===== config.mk =====
export PLATFORM = ihp-sg13g2
export DESIGN_NAME = mcu_cmd_sequencer_flat
export DESIGN_NICKNAME = d
export VERILOG_FILES = /design/src/rtl/mcu_cmd_sequencer_if.sv /design/src/rtl/mcu_cmd_sequencer.sv /design/src/flat_wrapper.sv
export SDC_FILE = /design/constraint.sdc
export NUM_CORES = 1
export LEC_CHECK = 0
export BUFFER_PORTS_ARGS = -buffer_cell sg13g2_buf_1
export CAP_MARGIN = 15
export CORE_MARGIN = 20
export CORE_UTILIZATION = 55
export DETAILED_ROUTE_END_ITERATION = 8
export GPL_ROUTABILITY_DRIVEN = 1
export HOLD_SLACK_MARGIN = 0.1
export PLACE_DENSITY_LB_ADDON = 0.2
export SETUP_SLACK_MARGIN = 0.05
export SYNTH_ARGS = -nofsm -noshare
export SYNTH_HDL_FRONTEND = slang
export SYNTH_SLANG_ARGS = --single-unit

===== constraint.sdc =====
create_clock -name sysclk -period 1.2 [get_ports sysclk]
set_input_delay 0.18 -clock sysclk [delete_from_list [all_inputs] [get_ports sysclk]]
set_output_delay 0.18 -clock sysclk [all_outputs]
set_load 0.1 [all_outputs]

===== src/rtl/mcu_cmd_sequencer_if.sv =====
// MCU command sequencer memory write port.
// Write is held by the master until mem_ready is seen.
`timescale 1ns/1ps
interface mcu_cmd_sequencer_if;
  logic [15:0] mem_addr;
  logic [7:0]  mem_data;
  logic        mem_we;
  logic        mem_ready;

  modport master (
    output mem_addr,
    output mem_data,
    output mem_we,
    input  mem_ready
  );

  modport slave (
    input  mem_addr,
    input  mem_data,
    input  mem_we,
    output mem_ready
  );
endinterface


===== src/rtl/mcu_cmd_sequencer.sv =====
// MCU byte-strobe command sequencer driving a memory write port.
// Optional macro MCU_CMD_ERR_COUNT_EN enables the saturating err_count.
`timescale 1ns/1ps
module mcu_cmd_sequencer #(
  parameter int SAMPLE_DELAY = 14
) (
  input  logic                       sysclk,
  input  logic                       rst_n,
  input  logic                       busclk,
  input  logic [7:0]                 bus,
  input  logic                       command_data,
  mcu_cmd_sequencer_if.master        mem,
  output logic                       led,
  output logic                       overflow,
  output logic                       bad_cmd,
  output logic [7:0]                 err_count
);

  typedef enum logic [2:0] {
    S_IDLE,
    S_ADDR_LO,
    S_ADDR_HI,
    S_WRITE,
    S_LED_ARG
  } state_t;

  localparam logic [7:0] DLY = 8'(SAMPLE_DELAY);

  state_t      state_q;
  logic [3:0]  sync_q;
  logic [7:0]  cnt_q;
  logic        cap_v;
  logic        cap_cmd;
  logic [7:0]  cap_byte;

  logic edge_det;
  logic blocked;
  logic proc;
  logic is_cmd;
  logic is_dat;
  logic accept;
  logic ovf_evt;
  logic bad_evt;
  logic clr_evt;

  assign edge_det = (sync_q[3:1] == 3'b011);

  // Address bytes wait while a write is pending so the
  // increment of that write lands before they are applied.
  assign blocked = cap_v && !cap_cmd && mem.mem_we &&
                   (state_q == S_ADDR_LO ||
                    state_q == S_ADDR_HI);

  assign proc    = cap_v && !blocked;
  assign is_cmd  = proc && cap_cmd;
  assign is_dat  = proc && !cap_cmd;
  assign accept  = mem.mem_we && mem.mem_ready;

  assign ovf_evt = is_dat && (state_q == S_WRITE) &&
                   mem.mem_we && !mem.mem_ready;
  assign bad_evt = is_cmd && (cap_byte > 8'h04);
  assign clr_evt = is_cmd && (cap_byte == 8'h04);

  always_ff @(posedge sysclk or negedge rst_n) begin
    if (!rst_n) begin
      sync_q   <= 4'h0;
      cnt_q    <= 8'h00;
      cap_v    <= 1'b0;
      cap_cmd  <= 1'b0;
      cap_byte <= 8'h00;
    end else begin
      sync_q <= {sync_q[2:0], busclk};
      if (edge_det) begin
        cnt_q <= DLY;
      end else if (cnt_q != 8'h00) begin
        cnt_q <= cnt_q - 8'h01;
      end
      if (cnt_q == 8'h01) begin
        cap_v    <= 1'b1;
        cap_byte <= bus;
        cap_cmd  <= command_data;
      end else if (proc) begin
        cap_v <= 1'b0;
      end
    end
  end

  always_ff @(posedge sysclk or negedge rst_n) begin
    if (!rst_n) begin
      state_q      <= S_IDLE;
      mem.mem_addr <= 16'h0000;
      mem.mem_data <= 8'h00;
      mem.mem_we   <= 1'b0;
      led          <= 1'b0;
      overflow     <= 1'b0;
      bad_cmd      <= 1'b0;
    end else begin
      if (accept) begin
        mem.mem_we   <= 1'b0;
        mem.mem_addr <= mem.mem_addr + 16'h0001;
      end
      if (ovf_evt) begin
        overflow <= 1'b1;
      end
      if (bad_evt) begin
        bad_cmd <= 1'b1;
      end
      if (clr_evt) begin
        overflow <= 1'b0;
        bad_cmd  <= 1'b0;
      end
      if (is_cmd) begin
        unique case (1'b1)
          cap_byte == 8'h01: state_q <= S_ADDR_LO;
          cap_byte == 8'h02: state_q <= S_WRITE;
          cap_byte == 8'h03: state_q <= S_LED_ARG;
          default:           state_q <= S_IDLE;
        endcase
      end else if (is_dat) begin
        unique case (state_q)
          S_ADDR_LO: begin
            mem.mem_addr[7:0] <= cap_byte;
            state_q           <= S_ADDR_HI;
          end
          S_ADDR_HI: begin
            mem.mem_addr[15:8] <= cap_byte;
            state_q            <= S_IDLE;
          end
          S_LED_ARG: begin
            led     <= cap_byte[0];
            state_q <= S_IDLE;
          end
          S_WRITE: begin
            if (!mem.mem_we || mem.mem_ready) begin
              mem.mem_we   <= 1'b1;
              mem.mem_data <= cap_byte;
            end
          end
          default: begin
          end
        endcase
      end
    end
  end

`ifdef MCU_CMD_ERR_COUNT_EN
  always_ff @(posedge sysclk or negedge rst_n) begin
    if (!rst_n) begin
      err_count <= 8'h00;
    end else if (clr_evt) begin
      err_count <= 8'h00;
    end else if ((ovf_evt || bad_evt) &&
                 (err_count != 8'hFF)) begin
      err_count <= err_count + 8'h01;
    end
  end
`else
  assign err_count = 8'h00;
`endif

endmodule


===== src/flat_wrapper.sv =====
// flat-port wrapper written by rule: the top's interface ports become plain ports
module mcu_cmd_sequencer_flat 
#(
  parameter int SAMPLE_DELAY = 14
)
  (sysclk, rst_n, busclk, bus, command_data, led, overflow, bad_cmd, err_count, mem_mem_addr, mem_mem_data, mem_mem_we, mem_mem_ready);
  mcu_cmd_sequencer_if mem_i ();
  input  logic sysclk;
  input  logic rst_n;
  input  logic busclk;
  input  logic [7:0] bus;
  input  logic command_data;
  output logic led;
  output logic overflow;
  output logic bad_cmd;
  output logic [7:0] err_count;
  output wire logic [$bits(mem_i.mem_addr)-1:0] mem_mem_addr;
  output wire logic [$bits(mem_i.mem_data)-1:0] mem_mem_data;
  output wire logic [$bits(mem_i.mem_we)-1:0] mem_mem_we;
  input wire logic [$bits(mem_i.mem_ready)-1:0] mem_mem_ready;
  assign mem_mem_addr = mem_i.mem_addr;
  assign mem_mem_data = mem_i.mem_data;
  assign mem_mem_we = mem_i.mem_we;
  assign mem_i.mem_ready = mem_mem_ready;
  mcu_cmd_sequencer #(.SAMPLE_DELAY(SAMPLE_DELAY)) u_core (.sysclk(sysclk), .rst_n(rst_n), .busclk(busclk), .bus(bus), .command_data(command_data), .mem(mem_i), .led(led), .overflow(overflow), .bad_cmd(bad_cmd), .err_count(err_count));
endmodule

==> run_results.csv, run 1 <==
group,metric,value,unit
power,worst_ir_drop_vdd,6.19,mV
sta,fin_crit,1.08,ns
layout,nets,325,
sta,finalSetupTns,0,ns
detailed_routing,drt-wirelength-per-cell,24.6,um
sta,finalCritPeriodShare,90.3,%
critical_path,cp_cell_sequence,"nor2_1 -> nand4_1 -> buf_1 -> buf_1 -> nor2_1 -> a21oi_1",
critical_path,critPathLaunchType,"flop",
power,switchingPower,1.10,mW
clocking,clk_path_buf_depth,2,
floorplan,die_h,131,um
clocking,cts.clk_slew.worst_paths,0.05,ns
global_route,antenna_found_initial,0,
yosys,synth.yosys.warnings,1,
layout,post-route-util,66.4,%
global_route,grt-ovfl-total,0,
sta,rsz0062_at_grt,"yes",
place,dp.cells,297,
global_route,grtUsagemetal3,10.0,%
yosys,ys_types,31,
clocking,cts_root_buffer,"buf_4",
yosys,postSynthCellCount,239,
power,power_leakage,193,nW
critical_path,cpPeakStageDelay,0.24,ns
power,p_comb_share,16.6,%
critical_path,path_class,"reg2reg",
yosys,syn_area,4560,um2
sta,tightest_slew,0.446,ns
global_route,grt_pass1_wl,12.3,mm
global_route,track_usage,6.36,%
floorplan,row_count,23,
floorplan,taps,0,
flow_run,cap_violations,0,
floorplan,die_w,131,um
power,clock_power_share,15.6,%
clocking,cts_max_level,3,
critical_path,required,1.31,ns
floorplan,core-area,7890,um2
sta,slew_viol_final,0,
detailed_routing,wl,7.80,mm
critical_path,cp-end-kind,"flop",
power,swShare,24.6,%
yosys,ys_ff_latch,53,
layout,n_antenna_cell,0,
place,dpl.hpwl,6.13,mm
global_route,grt_pass1_vias,1950,
detailed_routing,viasPerCell,5.98,
clocking,cts_buffers,9,
detailed_routing,first_pass_iters,4,
worst_hold_path,hold_class,"in2reg",
layout,area_growth,14.9,%
floorplan,start_util,57.8,%
yosys,avgSynthCellArea,19.1,um2
clocking,clk_latency,0.23,ns
critical_path,slowest_stage,"nand4_1",
floorplan,ios,49,
global_route,grt_start_max_net_pins,9,
yosys,synth_top_area_share,57.0,%
layout,instances_no_fill,317,
global_route,grtUsagemetal4,0,%
power,sequentialPowerShare,67.8,%
critical_path,cp.buffers_inverters,2,
detailed_routing,drtIter0Drc,60,
sta,slew_headroom,82.2,%
sta,drv_fanout,0,
yosys,synth.largest_area_cell,"dfrbpq_1",
yosys,seq_area_frac_synth,57.0,%
critical_path,crit_fanout,8,
place,io_buffer_count,40,
sta,fmax,923,MHz
clocking,cts_sinks,53,
global_route,grt_busiest_layer,"Metal2",
detailed_routing,drc,0,
global_route,metal2_usage,16.2,%
outcome,status,"finished, final reports clean",
clocking,cts_tree,"done",
critical_path,arrival,1.19,ns
power,p_int,3.36,mW
power,power_density,850,nW/um2
detailed_routing,via_count,1896,
detailed_routing,ant_nets,0,
sta,setup_violations,0,
floorplan,die_area,17200,um2
layout,fillers,377,
yosys,synth.top_cells.by_area,"dfrbpq_1 (57%), mux2_1 (8.0%), a21oi_1 (4.0%)",
yosys,synth_flop_cell,"dfrbpq_1",
sta,hold_viol,0,
critical_path,crit_family,"simple AND/OR/NAND/NOR gates",
place,gp_congestion,0.514,
sta,fin_skew,0.00387,ns
layout,drive_above_1_share,10.7,%
[power groups by stage]
stage                     logic, mW  registers, mW  clock network, mW
final                         0.740           3.02              0.694
after global routing          0.797           3.05              0.768
after CTS                     0.743           3.02              0.711
after detailed placement      0.736           3.05                  0
after global placement        0.730           3.05                  0
after floorplan               0.391           3.16                  0
[worst register-to-register path, stage delays in order, from the launching register on]
cell and delay (ns):
dfrbpq_2 0.22, nor2_1 0.15, nand4_1 0.24, buf_1 0.12, buf_1 0.11, nor2_1 0.07, a21oi_1 0.04
[routing by layer]
| layer | routed length (um) | share of wire, % |
|---|---|---|
| Metal4 | 32 | 0.41 |
| Metal5 | 0 | 0 |
| Metal2 | 4230 | 54 |
| Metal3 | 3540 | 45 |
[cell type report]
type	count	area (um2)	share of cell area [%]
clock buffers	13	160	3.05
clock inverters	3	16.3	0.312
inverters	14	76.2	1.46
multi-input cells	156	1750	33.4
flip-flops and latches	53	2620	50.1
tie cells	8	58.1	1.11
repair buffers	70	553	10.6
[cell families (layout without fill, tap and decap cells)]
group | after synthesis | in the layout | synth area share, %
AO/OA/AOI/OAI | 31 | 31 | 6.29
XOR/XNOR | 17 | 17 | 5.42
buffers and inverters | 29 | 100 | 4.46
flip-flops | 53 | 53 | 57.0
multiplexers | 20 | 20 | 7.97
other | 1 | 8 | 0.159
AND/OR/NAND/NOR | 88 | 88 | 18.7
[Yosys cell counts (5+ instances only)]
master	count
dfrbpq_1	53
xor2_1	5
nand3b_1	5
nor3_1	6
nor2_1	21
mux2_1	20
inv_1	14
o21ai_1	9
xnor2_1	12
nand4_1	9
buf_1	13
a21oi_1	20
nand3_1	10
nor4_1	8
nand2_1	9
[worst paths after layout]
path	start	to	slack [ns]	cells past startpoint
worst max register to register	u_core.mem.mem_we$_DFF_PN0_	u_core.mem.mem_addr[13]$_DFF_PN0_	0.12	6
max in group asynchronous	rst_n	u_core.mem.mem_addr[2]$_DFF_PN0_	0.65	2
worst min register to register	u_core.sync_q[0]$_DFF_PN0_	u_core.sync_q[1]$_DFF_PN0_	0.20	0
min in group asynchronous	rst_n	u_core.cnt_q[0]$_DFFE_PN0P_	0.34	2
worst max-delay path	u_core.mem.mem_we$_DFF_PN0_	u_core.mem.mem_addr[13]$_DFF_PN0_	0.12	6
worst min-delay path	bus[0]	u_core.cap_byte[0]$_DFFE_PN0P_	0.13	2
[sequential cells by signal, indices dropped and copies added (netlist names), 3 cells and up]
name / cells
u_core.mem.mem_addr: 16
u_core.cap_byte: 8
u_core.cnt_q: 8
u_core.mem.mem_data: 8
u_core.sync_q: 4
u_core.state_q: 3
[timing repair]
item	CTS	global route
endpoints found under the hold margin	1	0
hold buffers	1	0
resized for setup	0	1
setup endpoints to repair	0	7
setup buffers	0	3
[metrics by stage]
step	area (um2)	total power, mW	hold WS, ns	setup WS (ns)
2_1_floorplan	4630	3.55	0.184	0.0302
4_1_cts	5210	4.47	0.123	0.112
5_1_grt	5240	4.62	0.106	0.0322
6_report	5240	4.45	0.133	0.117
3_3_place_gp	5010	3.78	0.187	0.137
3_5_place_dp	5010	3.79	0.190	0.0962
[cells in the final DEF, fill, tap and decap left out, types with 2 or more instances in the layout]
master    instances
a21oi_1          20
and2_1            2
buf_1            67
buf_2             3
buf_4            11
dfrbpq_1         38
dfrbpq_2         15
inv_1            17
mux2_1           20
nand2_1           9
nand2b_1          3
nand3_1          10
nand3b_1          5
nand4_1           9
nor2_1           21
nor2b_1           3
nor3_1            6
nor4_1            8
nor4_2            2
o21ai_1           9
or2_1             2
or4_1             3
tielo             8
xnor2_1          12
xor2_1            5
(Power assumes the default switching activity.)
==> run 2: changes to the inputs <==
==> constraint.sdc (replaced) <==
create_clock -name sysclk -period 1.1 [get_ports sysclk]
set_input_delay 0.165 -clock sysclk [delete_from_list [all_inputs] [get_ports sysclk]]
set_output_delay 0.165 -clock sysclk [all_outputs]
set_load 0.1 [all_outputs]
==> run_results.csv, run 2 (same netlist as run 1, synthesis figures left out) <==
group,metric,value,unit
layout,largest_reg_flops,16,
critical_path,cp_cell_sequence,"nand4_1 -> buf_2 -> buf_1 -> nor4_2 -> xnor2_1 -> a21oi_1",
place,io_buffer_count,40,
worst_hold_path,hp-start,"bus[3]",
detailed_routing,drtIter0Drc,149,
global_route,grt_pass1_vias,1918,
place,dpl.hpwl,6.14,mm
critical_path,cpPeakStageDelay,0.21,ns
layout,fin_area,5570,um2
clocking,clk_path_buf_depth,2,
outcome,status,"finished, final reports clean",
detailed_routing,viasPerCell,5.90,
critical_path,crit_fanout,5,
floorplan,ios,49,
sta,finalCritPeriodShare,93.4,%
sta,slew_headroom,90.0,%
critical_path,required,1.22,ns
clocking,cts_tree,"done",
power,total_power,4.91,mW
floorplan,row_count,23,
sta,rsz0062_at_grt,"yes",
critical_path,crit_family,"simple AND/OR/NAND/NOR gates",
critical_path,r2r_start,"u_core.mem.mem_addr[7]$_DFF_PN0_",
clocking,cts_buffers,9,
layout,layout_common_cells,"buf_1 (51), buf_2 (39), dfrbpq_1 (38)",
place,gp_congestion,0.511,
clocking,clk_latency,0.23,ns
sta,setup_ws,0.0729,ns
sta,tightest_slew,0.251,ns
floorplan,die_area,17200,um2
critical_path,cp.buffers_inverters,2,
floorplan,die_w,131,um
clocking,cts_max_level,3,
clocking,cts_sinks,53,
critical_path,crit_path_start,"u_core.mem.mem_addr[7]$_DFF_PN0_",
detailed_routing,first_pass_iters,4,
sta,whs,0.118,ns
floorplan,core-area,7890,um2
layout,post-route-util,70.6,%
detailed_routing,drc,0,
clocking,cts_root_buffer,"buf_4",
detailed_routing,drt-wirelength-per-cell,24.4,um
global_route,grt_pass1_wl,12.2,mm
power,power_leakage,182,nW
place,placed_area,5120,um2
critical_path,path_class,"reg2reg",
power,worst_ir_drop_vdd,9.53,mV
critical_path,cp-end-kind,"flop",
detailed_routing,ant_nets,0,
sta,fin_skew,0.00506,ns
sta,setup_violations,0,
global_route,antenna_found_initial,0,
flow_run,cap_violations,0,
layout,nets,348,
layout,area_growth,22.2,%
worst_hold_path,hold_class,"in2reg",
layout,layout_commonest_cell,"buf_1",
global_route,grt_start_max_net_pins,9,
place,place_ws,0.0570,ns
floorplan,die_h,131,um
critical_path,arrival,1.14,ns
clocking,cts.clk_slew.worst_paths,0.05,ns
detailed_routing,via_count,2005,
sta,drv_fanout,0,
detailed_routing,wl,8.29,mm
layout,regMostFlops,"u_core.mem.mem_addr",
power,power_density,883,nW/um2
critical_path,slowest_stage,"dfrbpq_2",
layout,drive_above_1_share,22.4,%
critical_path,critPathLaunchType,"flop",
floorplan,taps,0,
layout,n_antenna_cell,0,
floorplan,start_util,57.8,%
global_route,track_usage,6.43,%
sta,fmax,974,MHz
sta,slew_viol_final,0,
sta,hold_viol,0,
sta,fin_crit,1.03,ns
global_route,grt-ovfl-total,0,
-- run 2: changes by cell type in the layout (fill, tap and decap cells not counted), sizes merged --
cell         delta
dlygate4sd3     +4
buf            +19
-- run 2: per-stage QoR --
stage,setup TNS [ns],instances
finish,0,340
detailed placement,0,303
global route,0,340
floorplan,-0.346,246
global placement,0,302
CTS,0,320
-- run 2: what timing repair did --
action | in CTS | in global routing
hold buffers | 1 | 4
endpoints found under the hold margin | 1 | 4
gates resized for setup | 0 | 12
setup endpoints to repair | 0 | 28
setup buffers | 0 | 16
-- run 2: path summary, 6_finish.rpt --
check                      slack [ns]  cells past startpoint                            endpoint
min reg2reg                      0.20                      0          u_core.sync_q[1]$_DFF_PN0_
max reg2reg                      0.07                      6   u_core.mem.mem_addr[13]$_DFF_PN0_
max                              0.07                      6   u_core.mem.mem_addr[13]$_DFF_PN0_
min in group asynchronous        0.25                      2  u_core.mem.mem_data[2]$_DFFE_PN0P_
max in group asynchronous        0.45                      4            u_core.cap_v$_DFFE_PN0P_
min                              0.12                      2      u_core.cap_byte[3]$_DFFE_PN0P_
-- run 2: final cells by class --
type                    instances  area, um2
clock buffers                  13        160
tie cells                       8       58.1
flip-flops and latches         53       2620
fillers                       344       2320
repair buffers                 93        824
multi-input cells             156       1810
inverters                      14       76.2
clock inverters                 3       16.3
-- run 2: report_power, final --
| group | internal [mW] | total, mW | switching, mW |
|---|---|---|---|
| clock network | 0.350 | 0.754 | 0.404 |
| registers | 3.01 | 3.26 | 0.245 |
| logic | 0.344 | 0.904 | 0.559 |
| total | 3.71 | 4.91 | 1.21 |
-- run 2: metal layers --
layer	GRT usage (%)	wire length, um
Metal5	0	0
Metal4	0	229
Metal3	9.72	3610
Metal2	16.9	4440
==> run 3: changes to the inputs <==
--- a/config.mk
+++ b/config.mk
@@ -12,7 +12,7 @@
 export DETAILED_ROUTE_END_ITERATION = 8
 export GPL_ROUTABILITY_DRIVEN = 1
 export HOLD_SLACK_MARGIN = 0.1
-export PLACE_DENSITY_LB_ADDON = 0.2
+export PLACE_DENSITY = 0.92
 export SETUP_SLACK_MARGIN = 0.05
 export SYNTH_ARGS = -nofsm -noshare
 export SYNTH_HDL_FRONTEND = slang
==> run_results.csv, run 3 (same netlist as run 1, synthesis figures left out) <==
group,metric,value,unit
outcome,status,"finished, final reports clean",
sta,setup_violations,0,
layout,regMostFlops,"u_core.mem.mem_addr",
layout,drive_above_1_share,23.1,%
critical_path,required,1.21,ns
sta,finalCritPeriodShare,94.7,%
detailed_routing,drc,0,
layout,layout_commonest_cell,"buf_1",
place,dp.cells,299,
layout,multi_input_area,1820,um2
sta,fmax,960,MHz
floorplan,die_w,131,um
critical_path,critPathLaunchType,"flop",
clocking,cts_root_buffer,"buf_4",
critical_path,arrival,1.16,ns
power,total_power,4.98,mW
critical_path,cpPeakStageDelay,0.20,ns
detailed_routing,ant_nets,0,
critical_path,cp-end-kind,"flop",
floorplan,row_count,23,
detailed_routing,dr_wl_metal3,3.50,mm
critical_path,crit_family,"simple AND/OR/NAND/NOR gates",
sta,fin_crit,1.04,ns
flow_run,cap_violations,0,
global_route,grt-ovfl-total,0,
place,gp_congestion,0.515,
sta,slew_viol_final,0,
layout,instances_no_fill,342,
critical_path,cp_cell_sequence,"nand4_1 -> buf_2 -> buf_4 -> nor4_2 -> xnor2_1 -> a21oi_1",
power,worst_ir_drop_vdd,6.68,mV
detailed_routing,wl_metal4,371,um
place,dpl.hpwl,6.46,mm
critical_path,slowest_stage,"dfrbpq_2",
clocking,cts_buffers,9,
clocking,cts_tree,"done",
layout,regArea,2630,um2
place,io_buffer_count,40,
clocking,cts.clk_slew.worst_paths,0.05,ns
layout,post-route-util,71.2,%
place,place_ws,0.0165,ns
sta,setup_ws,0.0578,ns
detailed_routing,first_pass_iters,4,
floorplan,taps,0,
floorplan,core-area,7890,um2
detailed_routing,drtIter0Drc,117,
layout,largest_reg_flops,16,
layout,area_growth,23.3,%
power,power_leakage,176,nW
sta,drv_fanout,0,
critical_path,path_class,"reg2reg",
sta,whs,0.123,ns
clocking,clk_path_buf_depth,2,
critical_path,cp.buffers_inverters,2,
layout,nets,350,
floorplan,ios,49,
layout,fillers,362,
detailed_routing,via_count,2036,
layout,layout_common_cells,"buf_1 (54), dfrbpq_1 (35), buf_2 (34)",
layout,n_antenna_cell,0,
global_route,track_usage,6.78,%
global_route,grt_pass1_wl,13.0,mm
detailed_routing,drt-wirelength-per-cell,25.7,um
detailed_routing,wl,8.80,mm
clocking,cts_max_level,3,
global_route,grt_pass1_vias,1967,
detailed_routing,metal2_length,4.93,mm
floorplan,die_area,17200,um2
global_route,grt_start_max_net_pins,9,
floorplan,die_h,131,um
floorplan,start_util,57.8,%
power,power_density,888,nW/um2
sta,rsz0062_at_grt,"yes",
detailed_routing,viasPerCell,5.95,
sta,hold_viol,0,
clocking,clk_latency,0.24,ns
clocking,cts_sinks,53,
worst_hold_path,hold_class,"in2reg",
sta,tightest_slew,0.250,ns
critical_path,crit_fanout,6,
sta,fin_skew,0.00650,ns
sta,slew_headroom,90.0,%
global_route,antenna_found_initial,0,
run 3: repair_timing:
item | CTS | global route
endpoints found under the hold margin | 1 | 4
hold buffers | 1 | 4
setup buffers | 2 | 20
setup endpoints to repair | 14 | 30
pin swaps | 2 | 8
cloned | 0 | 0
gates resized for setup | 2 | 12
run 3: path summary, 6_finish.rpt:
| kind | start | slack, ns | cells after the start | end |
|---|---|---|---|---|
| max | u_core.mem.mem_addr[1]$_DFF_PN0_ | 0.06 | 6 | u_core.mem.mem_addr[8]$_DFF_PN0_ |
| min | command_data | 0.12 | 2 | u_core.cap_cmd$_DFFE_PN0P_ |
| max reg2reg | u_core.mem.mem_addr[1]$_DFF_PN0_ | 0.06 | 6 | u_core.mem.mem_addr[8]$_DFF_PN0_ |
| min reg2reg | u_core.sync_q[0]$_DFF_PN0_ | 0.20 | 0 | u_core.sync_q[1]$_DFF_PN0_ |
| max in group asynchronous | rst_n | 0.54 | 3 | u_core.cnt_q[0]$_DFFE_PN0P_ |
| min in group asynchronous | rst_n | 0.18 | 1 | u_core.mem.mem_addr[1]$_DFF_PN0_ |
run 3: metal layers:
layer	GRT usage (%)	part of all wire (%)	vias to the layer above
Metal3	9.70	40	63
Metal4	0	4.2	0
Metal2	18.6	56	916
Metal1	-	-	1057
Metal5	0	0	-
run 3: cell type report:
| cell class | count | area share (%) |
|---|---|---|
| Clock buffer | 13 | 2.84 |
| Clock inverter | 3 | 0.291 |
| Inverter | 14 | 1.36 |
| Multi-Input combinational cell | 156 | 32.4 |
| Sequential cell | 53 | 46.8 |
| Tie cell | 8 | 1.03 |
| Timing Repair Buffer | 95 | 15.3 |
run 3: per-stage QoR:
stage | TNS [ns] | area [um2]
2_1_floorplan | -0.346 | 4650
3_3_place_gp | 0 | 5120
3_5_place_dp | 0 | 5120
4_1_cts | 0 | 5340
5_1_grt | 0 | 5620
6_report | 0 | 5620
run 3: power by group:
group	internal (mW)	switching (mW)	total, mW
sequential	3.01	0.234	3.25
clock	0.351	0.419	0.770
combinational	0.365	0.603	0.969
total	3.73	1.26	4.98
